[src/rtl/clk_ratio_meter_if.sv]
// Bundle of the signals between the divider-side driver and the ratio meter.
// The master drives the measurement controls and the divided clock. The slave
// (the meter) returns the measurement results and status flags.
interface clk_ratio_meter_if #(
  parameter int WIDTH = 8
);
  logic             meas_en;
  logic [WIDTH-1:0] exp_ratio;
  logic             div_clk;
  logic [WIDTH:0]   period;
  logic [WIDTH:0]   high_time;
  logic             valid;
  logic             match;
  logic             err;
  logic             timeout;
  logic             bypass;

  modport master (
    output meas_en, exp_ratio, div_clk,
    input  period, high_time, valid, match, err, timeout, bypass
  );

  modport slave (
    input  meas_en, exp_ratio, div_clk,
    output period, high_time, valid, match, err, timeout, bypass
  );
endinterface

[src/rtl/clk_ratio_meter.sv]
// Receive-side checker for the programmable clock divider.
// The divided clock is sampled as data in the reference clock domain. The meter
// measures its period and high time in reference cycles and compares both with
// the expected ratio. It flags mismatches and a lost clock (no rising edge
// before the period counter saturates). Ratios 0 and 1 mean the divider passes
// the reference clock through, so no check is made and bypass is reported.
module clk_ratio_meter #(
  parameter int WIDTH = 8
) (
  input logic              ref_clk,
  input logic              rst_n,
  clk_ratio_meter_if.slave bus
);

  typedef enum logic [1:0] {
    IDLE = 2'd0,
    ARM  = 2'd1,
    MEAS = 2'd2
  } state_t;

  localparam logic [WIDTH:0] CNT_MAX = '1;

  state_t           state;
  logic             div_q;
  logic [WIDTH:0]   cnt;
  logic [WIDTH:0]   hi;
  logic [WIDTH-1:0] ratio_q;

  logic             rise;
  logic             ratio_ok;
  logic             ratio_changed;
  logic [WIDTH:0]   ratio_ext;
  logic [WIDTH:0]   half_lo;
  logic [WIDTH:0]   half_hi;
  logic             meas_ok;
  logic [WIDTH:0]   cnt_inc;
  logic             cnt_sat;

  // Edge detector helpers, ratio decode, and the match rule for the running period.
  always_comb begin
    rise          = bus.div_clk & ~div_q;
    ratio_ok      = bus.exp_ratio > WIDTH'(1);
    ratio_changed = bus.exp_ratio != ratio_q;
    ratio_ext     = {1'b0, bus.exp_ratio};
    // Odd ratios may put the extra cycle in either half of the period.
    half_lo       = ratio_ext >> 1;
    half_hi       = (ratio_ext + 1'b1) >> 1;
    meas_ok       = (cnt == ratio_ext) && ((hi == half_lo) || (hi == half_hi));
    cnt_inc       = cnt + 1'b1;
    cnt_sat       = cnt_inc == CNT_MAX;
  end

  // One-cycle delayed copy of the divided clock, used for rising-edge detection.
  always_ff @(posedge ref_clk or negedge rst_n) begin
    if (!rst_n) begin
      div_q <= 1'b0;
    end else begin
      div_q <= bus.div_clk;
    end
  end

  // Measurement FSM with registered results and status flags.
  always_ff @(posedge ref_clk or negedge rst_n) begin
    if (!rst_n) begin
      state         <= IDLE;
      cnt           <= '0;
      hi            <= '0;
      ratio_q       <= '0;
      bus.period    <= '0;
      bus.high_time <= '0;
      bus.valid     <= 1'b0;
      bus.match     <= 1'b0;
      bus.err       <= 1'b0;
      bus.timeout   <= 1'b0;
      bus.bypass    <= 1'b0;
    end else begin
      bus.valid  <= 1'b0;
      bus.bypass <= ~ratio_ok;

      if (!bus.meas_en || !ratio_ok) begin
        // Disabling, or a pass-through ratio, wins over any edge seen this cycle.
        // Results and sticky flags are kept for software to read.
        state <= IDLE;
        cnt   <= '0;
        hi    <= '0;
      end else begin
        case (state)
          IDLE: begin
            // A fresh enable starts a new error-tracking window.
            state       <= ARM;
            cnt         <= '0;
            hi          <= '0;
            ratio_q     <= bus.exp_ratio;
            bus.err     <= 1'b0;
            bus.timeout <= 1'b0;
          end

          ARM: begin
            // Wait for the first rising edge. The partial period before it is unknown.
            ratio_q <= bus.exp_ratio;
            if (rise) begin
              state <= MEAS;
              cnt   <= {{WIDTH{1'b0}}, 1'b1};
              hi    <= {{WIDTH{1'b0}}, 1'b1};
            end else if (cnt_sat) begin
              bus.timeout <= 1'b1;
              bus.err     <= 1'b1;
              cnt         <= '0;
            end else begin
              cnt <= cnt_inc;
            end
          end

          MEAS: begin
            if (ratio_changed) begin
              // The running period straddles two ratios; drop it and re-arm.
              state   <= ARM;
              ratio_q <= bus.exp_ratio;
              cnt     <= '0;
              hi      <= '0;
            end else if (rise) begin
              bus.period    <= cnt;
              bus.high_time <= hi;
              bus.valid     <= 1'b1;
              bus.match     <= meas_ok;
              if (!meas_ok) begin
                bus.err <= 1'b1;
              end
              cnt <= {{WIDTH{1'b0}}, 1'b1};
              hi  <= {{WIDTH{1'b0}}, 1'b1};
            end else if (cnt_sat) begin
              // Clock stopped mid-period: report the loss and wait for it to return.
              state       <= ARM;
              bus.timeout <= 1'b1;
              bus.err     <= 1'b1;
              cnt         <= '0;
              hi          <= '0;
            end else begin
              cnt <= cnt_inc;
              hi  <= hi + (WIDTH + 1)'(bus.div_clk);
            end
          end

          default: begin
            state <= IDLE;
          end
        endcase
      end
    end
  end

endmodule

[src/flat_wrapper.sv]
// flat-port wrapper written by rule: the top's interface ports become plain ports
module clk_ratio_meter_flat 
#(
  parameter int WIDTH = 8
)
  (ref_clk, rst_n, bus_meas_en, bus_exp_ratio, bus_div_clk, bus_period, bus_high_time, bus_valid, bus_match, bus_err, bus_timeout, bus_bypass);
  clk_ratio_meter_if #(.WIDTH(WIDTH)) bus_i ();
  input logic ref_clk;
  input logic rst_n;
  input wire logic [$bits(bus_i.meas_en)-1:0] bus_meas_en;
  input wire logic [$bits(bus_i.exp_ratio)-1:0] bus_exp_ratio;
  input wire logic [$bits(bus_i.div_clk)-1:0] bus_div_clk;
  output wire logic [$bits(bus_i.period)-1:0] bus_period;
  output wire logic [$bits(bus_i.high_time)-1:0] bus_high_time;
  output wire logic [$bits(bus_i.valid)-1:0] bus_valid;
  output wire logic [$bits(bus_i.match)-1:0] bus_match;
  output wire logic [$bits(bus_i.err)-1:0] bus_err;
  output wire logic [$bits(bus_i.timeout)-1:0] bus_timeout;
  output wire logic [$bits(bus_i.bypass)-1:0] bus_bypass;
  assign bus_i.meas_en = bus_meas_en;
  assign bus_i.exp_ratio = bus_exp_ratio;
  assign bus_i.div_clk = bus_div_clk;
  assign bus_period = bus_i.period;
  assign bus_high_time = bus_i.high_time;
  assign bus_valid = bus_i.valid;
  assign bus_match = bus_i.match;
  assign bus_err = bus_i.err;
  assign bus_timeout = bus_i.timeout;
  assign bus_bypass = bus_i.bypass;
  clk_ratio_meter #(.WIDTH(WIDTH)) u_core (.ref_clk(ref_clk), .rst_n(rst_n), .bus(bus_i));
endmodule
[config.mk]
export PLATFORM = ihp-sg13g2
export DESIGN_NAME = clk_ratio_meter_flat
export DESIGN_NICKNAME = d
export VERILOG_FILES = /design/src/rtl/clk_ratio_meter_if.sv /design/src/rtl/clk_ratio_meter.sv /design/src/flat_wrapper.sv
export SDC_FILE = /design/constraint.sdc
export NUM_CORES = 1
export LEC_CHECK = 0
export ABC_AREA = 0
export BUFFER_PORTS_ARGS = -buffer_cell sg13g2_buf_2
export CORE_ASPECT_RATIO = 0.8
export CORE_MARGIN = 22
export CORE_UTILIZATION = 55
export DETAILED_ROUTE_END_ITERATION = 10
export GPL_TIMING_DRIVEN = 0
export PLACE_DENSITY_LB_ADDON = 0.3
export REMOVE_ABC_BUFFERS = 1
export SKIP_LAST_GASP = 1
export SLEW_MARGIN = 20
export SYNTH_ARGS = -nofsm -noshare
export SYNTH_HDL_FRONTEND = slang
export SYNTH_SLANG_ARGS = --single-unit
[constraint.sdc]
create_clock -name ref_clk -period 4.3 [get_ports ref_clk]
set_input_delay 0.645 -clock ref_clk [delete_from_list [all_inputs] [get_ports ref_clk]]
set_output_delay 0.645 -clock ref_clk [all_outputs]
set_load 0.02 [all_outputs]
==> qor.yml, run 1 <==
rr_startpoint: "u_core.cnt[3]"
synth_commonest_cells: "dfrbpq_1 (52), nor2_1 (26), xor2_1 (23)"
min_from: "u_core.bus.timeout"
dieArea_um2: 19780
core_um2: 8941
r2r_slack_ns: 2.60
clockBufferDepth: 2
ys_ff_latch: 52
post-route-min-period_ns: 2.132
die_h_um: 130.3
required_ns: 4.42
crit_path_start_kind: "primary input"
start_util_pct: 57.22
syn_inst: 276
clk_pin_slew_ns: 0.05
hold_path_class: "reg -> reg"
arrival_ns: 2.26
antenna_found_initial: 0
ant_nets: 0
grt_pass1_wl_um: 13970
powerDensity_nw_per_um2: 164.8
first_pass_iters: 4
synthFlopType: "dfrbpq_1"
area_growth_pct: 8.298
path_cells: "buf_2 -> buf_1 -> xor2_1 -> nor4_2 -> nand2_2 -> nor2_2 -> nand3_1 -> buf_1 -> buf_1 -> mux2_1"
avgSynthCellArea_um2: 18.54
wirelength_um: 8886
cpPeakStageDelay_ns: 0.27
fin_crit_sh_pct: 49.58
synth_area_leaders: "dfrbpq_1 (50%), mux2_1 (7.8%), xor2_1 (6.5%)"
tightest_slew_ns: 0.5555
finalMaxSlewViolations: 0
ir_worst_vdd_uv: 1438
die_x_um: 151.8
cp_slowest_cell: "nor4_2"
yosysMostFrequentCell: "dfrbpq_1"
tns_ns: 0
ctsHoldBuffers: 0
cts_sinks: 52
yosysSeqAreaShare_pct: 49.79
cts_root_buf: "buf_4"
cts-htree-levels: 3
p_leak_nw: 242.6
holdPathEnd: "u_core.bus.timeout"
row_count: 22
cap_violations: 0
hold-path-cell-count: 2
cts_resized: 0
cts_buffers: 9
avgViaCountPerCell: 6.445
setup_viol: 0
grt_max_degree: 9
synth_top_area_cell: "dfrbpq_1"
drc: 0
dr.first_iter.drc_count: 96
grtUsageTotal_pct: 6.241
critPathBufInv: 4
rsz0062_at_grt: "no"
gp_congestion: 0.4923
tap_cells: 0
cp_common_cell: "buf_1"
io_pins: 35
post-dp-hpwl_um: 6813
n_antenna_cell: 0
reg2reg_to: "u_core.hi[6]"
worst_path_dominant_cell_family: "buffers and inverters"
finClkSkew_ns: 0.007697
vias: 2127
drv_fanout: 0
holdWs_ns: 0.2959
netlist.area_leader.share_pct: 49.79
synth_area_um2: 5117
crit_fanout: 8
worstSetupPathType: "in -> reg"
avgRoutedWirePerCell_um: 26.93
cts_tree: "done"
fillers: 438
drive_gt1_share_pct: 16.97
portBuffers: 34
postLayoutCellArea_um2: 5541
insertion_delay_ns: 0.24
fin_nets: 340
outcome: "complete, no violations"
grt_overflow_total: 0
max_freq_mhz: 469.1
cp-end-kind: "flop"
ys_types: 35
cts_setup_buffers: 0
hold_viol: 0
ys.warnings.count: 1
grt_pass1_vias: 2196
path_depth: 10
rr_worst_depth: 7
slew_headroom_pct: 77.84
dpl_cell_area_um2: 5389
## tightest hold or removal path, delay by kind of cell (launching register included)
family | cells | cell delay [ns]
flip-flops | 1 | 0.19
AO/OA/AOI/OAI | 2 | 0.08
## layout make-up
| type | count | area [um2] | area share [%] |
|---|---|---|---|
| sequential | 52 | 2547 | 45.97 |
| multi-input combinational | 200 | 2326 | 41.98 |
| timing repair buffer | 54 | 453.6 | 8.186 |
| clock buffer | 9 | 130.6 | 2.358 |
| inverter | 11 | 61.69 | 1.113 |
| clock inverter | 4 | 21.77 | 0.3929 |
## flip-flops by register name (all words and copies together), names as in the netlist
| register | cells |
|---|---|
| u_core.bus.high_time | 9 |
| u_core.bus.period | 9 |
| u_core.cnt | 9 |
| u_core.hi | 9 |
| u_core.ratio_q | 8 |
| u_core.state | 2 |
| u_core.bus.bypass | 1 |
| u_core.bus.err | 1 |
| u_core.bus.match | 1 |
| u_core.bus.timeout | 1 |
| u_core.bus.valid | 1 |
| u_core.div_q | 1 |
## kinds of logic (layout without fill, tap and decap cells)
kind of cell,after synthesis,after routing,share of synthesized area [%]
AO/OA/AOI/OAI,41,41,8.261
buffers and inverters,24,78,4.752
flip-flops,52,52,49.79
AND/OR/NAND/NOR,94,94,17.09
multiplexers,23,23,8.192
XOR/XNOR,42,42,11.92
## metrics by stage
| stage | util (%) | cells | power, mW | setup slack (ns) |
|---|---|---|---|---|
| 6_report | 61.97 | 330 | 0.9134 | 2.168 |
| 5_1_grt | 61.97 | 330 | 0.9407 | 2.023 |
| 4_1_cts | 61.97 | 330 | 0.9178 | 2.171 |
| 3_5_place_dp | 60.27 | 317 | 0.7379 | 1.930 |
| 3_3_place_gp | 58.64 | 297 | 0.7329 | 1.452 |
| 2_1_floorplan | - | 263 | 0.7110 | 2.135 |
## where the power goes
group / internal, mW / switching (mW) / total (mW)
Clock: 0.0799 / 0.104 / 0.184
Combinational: 0.0246 / 0.0384 / 0.0630
Sequential: 0.661 / 0.00490 / 0.666
Total: 0.766 / 0.147 / 0.913
## routing by layer
| metal | vias up | track usage (%) | wire [um] |
|---|---|---|---|
| Metal2 | 984 | 15.47 | 4567 |
| Metal3 | 51 | 10.12 | 4077 |
| Metal4 | 0 | 0 | 241 |
| Metal1 | 1092 | - | - |
| Metal5 | - | 0 | 0 |
## how the worst max path moves through the flow
stage | start | endpoint | slack, ns
6_report | bus_exp_ratio[5] | u_core.bus.high_time[6] | 2.17
5_1_grt | bus_exp_ratio[5] | u_core.bus.high_time[5] | 2.02
4_1_cts | bus_exp_ratio[5] | u_core.bus.high_time[5] | 2.17
3_5_place_dp | bus_exp_ratio[5] | u_core.bus.high_time[5] | 1.93
3_3_place_gp | bus_exp_ratio[5] | u_core.bus.period[1] | 1.45
2_1_floorplan | bus_exp_ratio[5] | u_core.bus.high_time[0] | 2.13
## cells in the final DEF (no fill, tap or decap), types with 4 or more instances in the layout
cell type,instances
buf_2,34
buf_1,20
xor2_1,23
mux2_1,22
a21oi_1,12
a21o_1,4
buf_4,9
inv_1,14
o21ai_1,17
nand2_1,20
nand2b_1,5
nand3_1,8
and2_1,5
nor2_1,26
dfrbpq_1,52
nor3_1,4
xnor2_1,19
nor4_1,4
nand4_1,6
No activity file was read; power rests on OpenSTA's default activity.
==> inputs of run 2 (changes only) <==
--- a/config.mk
+++ b/config.mk
@@ -9,7 +9,7 @@
 export BUFFER_PORTS_ARGS = -buffer_cell sg13g2_buf_2
 export CORE_ASPECT_RATIO = 0.8
 export CORE_MARGIN = 22
-export CORE_UTILIZATION = 55
+export CORE_UTILIZATION = 53
 export DETAILED_ROUTE_END_ITERATION = 10
 export GPL_TIMING_DRIVEN = 0
 export PLACE_DENSITY_LB_ADDON = 0.3
==> constraint.sdc (replaced) <==
create_clock -name ref_clk -period 1.9 [get_ports ref_clk]
set_input_delay 0.285 -clock ref_clk [delete_from_list [all_inputs] [get_ports ref_clk]]
set_output_delay 0.285 -clock ref_clk [all_outputs]
set_load 0.02 [all_outputs]
==> qor.yml, run 2 (synthesized netlist as in run 1, its figures left out) <==
avgRoutedWirePerCell_um: 26.96  # +0.12%
grtUsageTotal_pct: 6.041  # -0.20 points
dr.first_iter.drc_count: 134  # +40%
portBuffers: 34  # unchanged
cts_tree: "done"
row_count: 23  # +4.5%
vias: 2056  # -3.3%
cts-htree-levels: 3  # unchanged
metal4_length_um: 224  # -7.1%
gp_congestion: 0.5130  # +4.2%
final_common_cell: "dfrbpq_1"
post-route-min-period_ns: 1.808
slew_headroom_pct: 76.64  # -1.2 points
drv_fanout: 0  # unchanged
grt_pass1_vias: 2150  # -2.1%
io_pins: 35  # unchanged
final_cell_mix: "dfrbpq_1 (52), buf_2 (36), nor2_1 (26)"
tns_ns: 0  # unchanged
max_freq_mhz: 553.2
hold_path_class: "in -> reg"
n_antenna_cell: 0  # unchanged
fin_util_pct: 58.12  # -3.8 points
insertion_delay_ns: 0.24  # about the same
die_x_um: 153.9  # +1.3%
p_leak_nw: 278.5  # +15%
avgViaCountPerCell: 6.268  # -2.7%
clk_pin_slew_ns: 0.05  # about the same
grt_pass1_wl_um: 13760  # -1.5%
start_util_pct: 53.78  # -3.4 points
ir_worst_vdd_uv: 5193  # +260%
worstSetupPathType: "in -> reg"
setup_viol: 0  # unchanged
grt_overflow_total: 0  # unchanged
finalMaxSlewViolations: 0  # unchanged
core_um2: 9515  # +6.4%
area_growth_pct: 8.085
fin_crit_sh_pct: 95.13
powerDensity_nw_per_um2: 372.4  # +130%
required_ns: 2.02  # -2.40 ns
drc: 0  # unchanged
metal3_length_um: 3978  # -2.4%
outcome: "complete, no violations"
cts_root_buf: "buf_4"
holdWs_ns: 0.1736  # -0.1222 ns
first_pass_iters: 4  # unchanged
fin_nets: 338  # -0.59%
metal2Wirelength_um: 4640  # +1.6%
antenna_found_initial: 0  # unchanged
die_h_um: 131.9  # +1.2%
arrival_ns: 1.92  # -0.34 ns
wirelength_um: 8843  # -0.48%
finClkSkew_ns: 0.004208  # -0.003488 ns
crit_fanout: 8  # unchanged
cp-end-kind: "flop"
crit_path_start_kind: "primary input"
hold_viol: 0  # unchanged
grt_max_degree: 9  # unchanged
dieArea_um2: 20290  # +2.6%
tightest_slew_ns: 0.5857  # +0.03017 ns
cts_buffers: 9  # unchanged
ant_nets: 0  # unchanged
drive_gt1_share_pct: 17.68  # +0.71 points
post-dp-hpwl_um: 6876  # +0.92%
ctsHoldBuffers: 0  # unchanged
cts_sinks: 52  # unchanged
rsz0062_at_grt: "no"
clockBufferDepth: 2  # unchanged
tap_cells: 0  # unchanged
cap_violations: 0  # unchanged
-- run 2: changes by cell type in the layout (fill, tap and decap cells not counted), sizes merged --
cell,previous run,this run
buf,63,61
-- run 2: area by class of cell --
class | count | area (um2)
Clock inverter | 4 | 21.77
Multi-Input combinational cell | 200 | 2326
Clock buffer | 9 | 130.6
Sequential cell | 52 | 2547
Timing Repair Buffer | 52 | 442.7
Inverter | 11 | 61.69
Fill cell | 486 | 3984
-- run 2: path summary, 6_finish.rpt --
kind                                         start                  to  slack [ns]  depth (start not counted)
worst max-delay path              bus_exp_ratio[5]    u_core.bus.match        0.09                         11
worst min-delay path                   bus_div_clk        u_core.div_q        0.17                          1
worst max register to register   u_core.ratio_q[0]    u_core.bus.match        0.17                          9
worst min register to register  u_core.bus.timeout  u_core.bus.timeout        0.29                          2
max in group asynchronous                    rst_n       u_core.cnt[5]        0.96                          4
min in group asynchronous                    rst_n       u_core.cnt[8]        0.39                          2
-- run 2: report_power, final --
group	total, mW	switching (mW)	internal (mW)
sequential	1.51	0.0107	1.50
clock	0.409	0.228	0.181
combinational	0.142	0.0869	0.0551
total	2.06	0.326	1.73
-- run 2: worst max-delay path, stage by stage --
cell and delay [ns]:
buf_2 0.07, buf_1 0.16, xor2_1 0.14, nor4_2 0.24, nand2_2 0.14, nor2_2 0.11
nand3_1 0.09, buf_1 0.17, buf_2 0.18, buf_2 0.17, mux2_1 0.16
-- run 2: per-stage QoR --
stage	setup slack [ns]	std cells	total power, mW	area (um2)
2_1_floorplan	0.09455	263	1.609	4935
3_3_place_gp	-0.4872	297	1.659	5244
3_5_place_dp	-0.3245	315	1.669	5374
4_1_cts	0.05180	328	2.072	5530
5_1_grt	0.01732	328	2.123	5530
6_report	0.09244	328	2.060	5530
-- run 2: routing by layer --
metal   global-route usage [%]  vias up  part of all wire [%]
Metal1                       -     1098                     -
Metal4                       0        0                   2.5
Metal2                   14.82      920                    52
Metal3                   9.921       38                    45
Metal5                       0        -                     0
-- run 2: timing repair --
| action | CTS | global route |
|---|---|---|
| setup buffers | 0 | 0 |
| resized for setup | 2 | 0 |
| cloned | 0 | 0 |
| endpoints found under the setup margin | 7 | 6 |
| pin swaps | 0 | 1 |
==> inputs of run 3 (changes only) <==
--- a/config.mk
+++ b/config.mk
@@ -6,10 +6,10 @@
 export NUM_CORES = 1
 export LEC_CHECK = 0
 export ABC_AREA = 0
-export BUFFER_PORTS_ARGS = -buffer_cell sg13g2_buf_2
+export BUFFER_PORTS_ARGS = -buffer_cell sg13g2_buf_4
 export CORE_ASPECT_RATIO = 0.8
 export CORE_MARGIN = 22
-export CORE_UTILIZATION = 53
+export CORE_UTILIZATION = 55
 export DETAILED_ROUTE_END_ITERATION = 10
 export GPL_TIMING_DRIVEN = 0
 export PLACE_DENSITY_LB_ADDON = 0.3
==> constraint.sdc (replaced) <==
create_clock -name ref_clk -period 2.1 [get_ports ref_clk]
set_input_delay 0.315 -clock ref_clk [delete_from_list [all_inputs] [get_ports ref_clk]]
set_output_delay 0.315 -clock ref_clk [all_outputs]
set_load 0.02 [all_outputs]
==> qor.yml, run 3 (synthesized netlist as in run 1, its figures left out) <==
outcome: "complete, no violations"
sequentialPowerShare_pct: 72.9  # -0.3 points
cp-end-kind: "flop"
cts_sinks: 52  # unchanged
fin_crit_sh_pct: 85.65
antenna_found_initial: 0  # unchanged
multi_input_area_um2: 2326  # unchanged
dr.first_iter.drc_count: 112  # -16%
first_pass_iters: 4  # unchanged
grt_max_degree: 9  # unchanged
worstSetupPathType: "in -> reg"
core_um2: 8941  # -6.0%
insertion_delay_ns: 0.24  # about the same
grt_pass1_vias: 2215  # +3.0%
tightest_slew_ns: 0.6058  # +0.02016 ns
arrival_ns: 1.92  # about the same
dpl_cell_area_um2: 5574  # +3.7%
hold_path_class: "in -> reg"
seqCellArea_um2: 2547  # unchanged
crit_fanout: 8  # unchanged
n_antenna_cell: 0  # unchanged
setup_viol: 0  # unchanged
cap_violations: 0  # unchanged
wirelength_um: 8869  # +0.29%
clockBufferDepth: 2  # unchanged
p_switching_mw: 0.2986  # -8.4%
avgRoutedWirePerCell_um: 26.88  # -0.31%
p_leak_nw: 231.0  # -17%
cts_buffers: 9  # unchanged
dieArea_um2: 19780  # -2.5%
max_freq_mhz: 556.0
required_ns: 2.22  # +0.20 ns
finalMaxSlewViolations: 0  # unchanged
post-route-min-period_ns: 1.799
power_frac_clock_pct: 19.9  # about the same
grtUsageTotal_pct: 6.206  # +0.16 points
start_util_pct: 57.22  # +3.4 points
power_frac_comb_pct: 7.2  # +0.3 points
powerDensity_nw_per_um2: 327.0  # -12%
cts_tree: "done"
fin_nets: 340  # +0.59%
tap_cells: 0  # unchanged
drive_gt1_share_pct: 16.97  # -0.71 points
rsz0062_at_grt: "no"
grt_overflow_total: 0  # unchanged
final_cell_mix: "dfrbpq_1 (52), buf_4 (43), nor2_1 (26)"
finClkSkew_ns: 0.008284  # +0.004075 ns
grt_pass1_wl_um: 14090  # +2.4%
drv_fanout: 0  # unchanged
avgViaCountPerCell: 6.336  # +1.1%
ir_worst_vdd_uv: 4853  # -6.5%
fillers: 451  # -7.2%
post-dp-hpwl_um: 6826  # -0.72%
gp_congestion: 0.4912  # -4.2%
vias: 2091  # +1.7%
cts_resized: 0  # -2
hold_viol: 0  # unchanged
power.internal_mw: 1.573  # -9.2%
row_count: 22  # -4.3%
die_x_um: 151.8  # -1.3%
final_common_cell: "dfrbpq_1"
area_growth_pct: 11.91
cts-htree-levels: 3  # unchanged
cts_setup_buffers: 0  # unchanged
place_inst: 317  # +0.63%
fin_cells: 330  # +0.61%
swShare_pct: 15.95  # +0.12 points
drc: 0  # unchanged
cts_root_buf: "buf_4"
ctsHoldBuffers: 0  # unchanged
portBuffers: 34  # unchanged
slew_headroom_pct: 75.84  # -0.80 points
die_h_um: 130.3  # -1.2%
postLayoutCellArea_um2: 5726  # +3.5%
ant_nets: 0  # unchanged
crit_path_start_kind: "primary input"
clk_pin_slew_ns: 0.05  # about the same
io_pins: 35  # unchanged
[run 3: cell types whose count changed in the layout (fill, tap and decap cells not counted), sizes merged]
cell and change:
buf +2
[run 3: worst paths after layout]
path / from / to / slack (ns) / cells after the start
setup reg to reg: u_core.cnt[3] / u_core.hi[5] / 0.40 / 7
min in group asynchronous: rst_n / u_core.hi[8] / 0.40 / 2
max in group asynchronous: rst_n / u_core.cnt[2] / 1.14 / 4
hold / removal: bus_div_clk / u_core.div_q / 0.19 / 1
hold reg to reg: u_core.bus.timeout / u_core.bus.timeout / 0.29 / 2
setup / recovery: bus_exp_ratio[5] / u_core.bus.high_time[5] / 0.30 / 10
[run 3: power groups by stage]
stage / clock (mW) / combinational, mW / sequential [mW]
global route: 0.416 / 0.148 / 1.36
detailed placement: 0 / 0.134 / 1.38
floorplan: 0 / 0.0714 / 1.38
CTS: 0.387 / 0.135 / 1.36
global placement: 0 / 0.119 / 1.39
finish: 0.373 / 0.135 / 1.36
[run 3: routing by layer]
| layer | track usage, % | part of all wire, % | vias to the layer above | routed length (um) |
|---|---|---|---|---|
| Metal5 | 0 | 0 | - | 0 |
| Metal3 | 10.58 | 46 | 36 | 4109 |
| Metal1 | - | - | 1088 | - |
| Metal2 | 14.71 | 52 | 967 | 4608 |
| Metal4 | 0 | 1.7 | 0 | 150 |
[run 3: final cells by class]
cell class | instances | area share (%)
inverter | 11 | 1.077
multi-input combinational | 200 | 40.62
timing repair buffer | 54 | 11.15
clock inverter | 4 | 0.3802
clock buffer | 9 | 2.281
sequential | 52 | 44.49
[run 3: worst max-delay path: stages]
cell and delay [ns]:
buf_4 0.08, buf_1 0.19, xor2_1 0.13, nor4_2 0.26
nand2_2 0.13, nor2_2 0.10, nand3_1 0.09, buf_1 0.20
buf_1 0.24, mux2_1 0.18
[run 3: metrics by stage]
stage	setup TNS (ns)	util [%]	setup WS (ns)	total power, mW	hold slack [ns]
6_report	0	64.04	0.3013	1.872	0.1870
5_1_grt	0	64.04	0.1790	1.928	0.1572
4_1_cts	0	64.04	0.3041	1.885	0.1729
3_5_place_dp	0	62.34	0.04456	1.516	0.2841
3_3_place_gp	-6.446	60.71	-0.3505	1.505	0.2792
2_1_floorplan	0	-	0.2646	1.456	0.2704
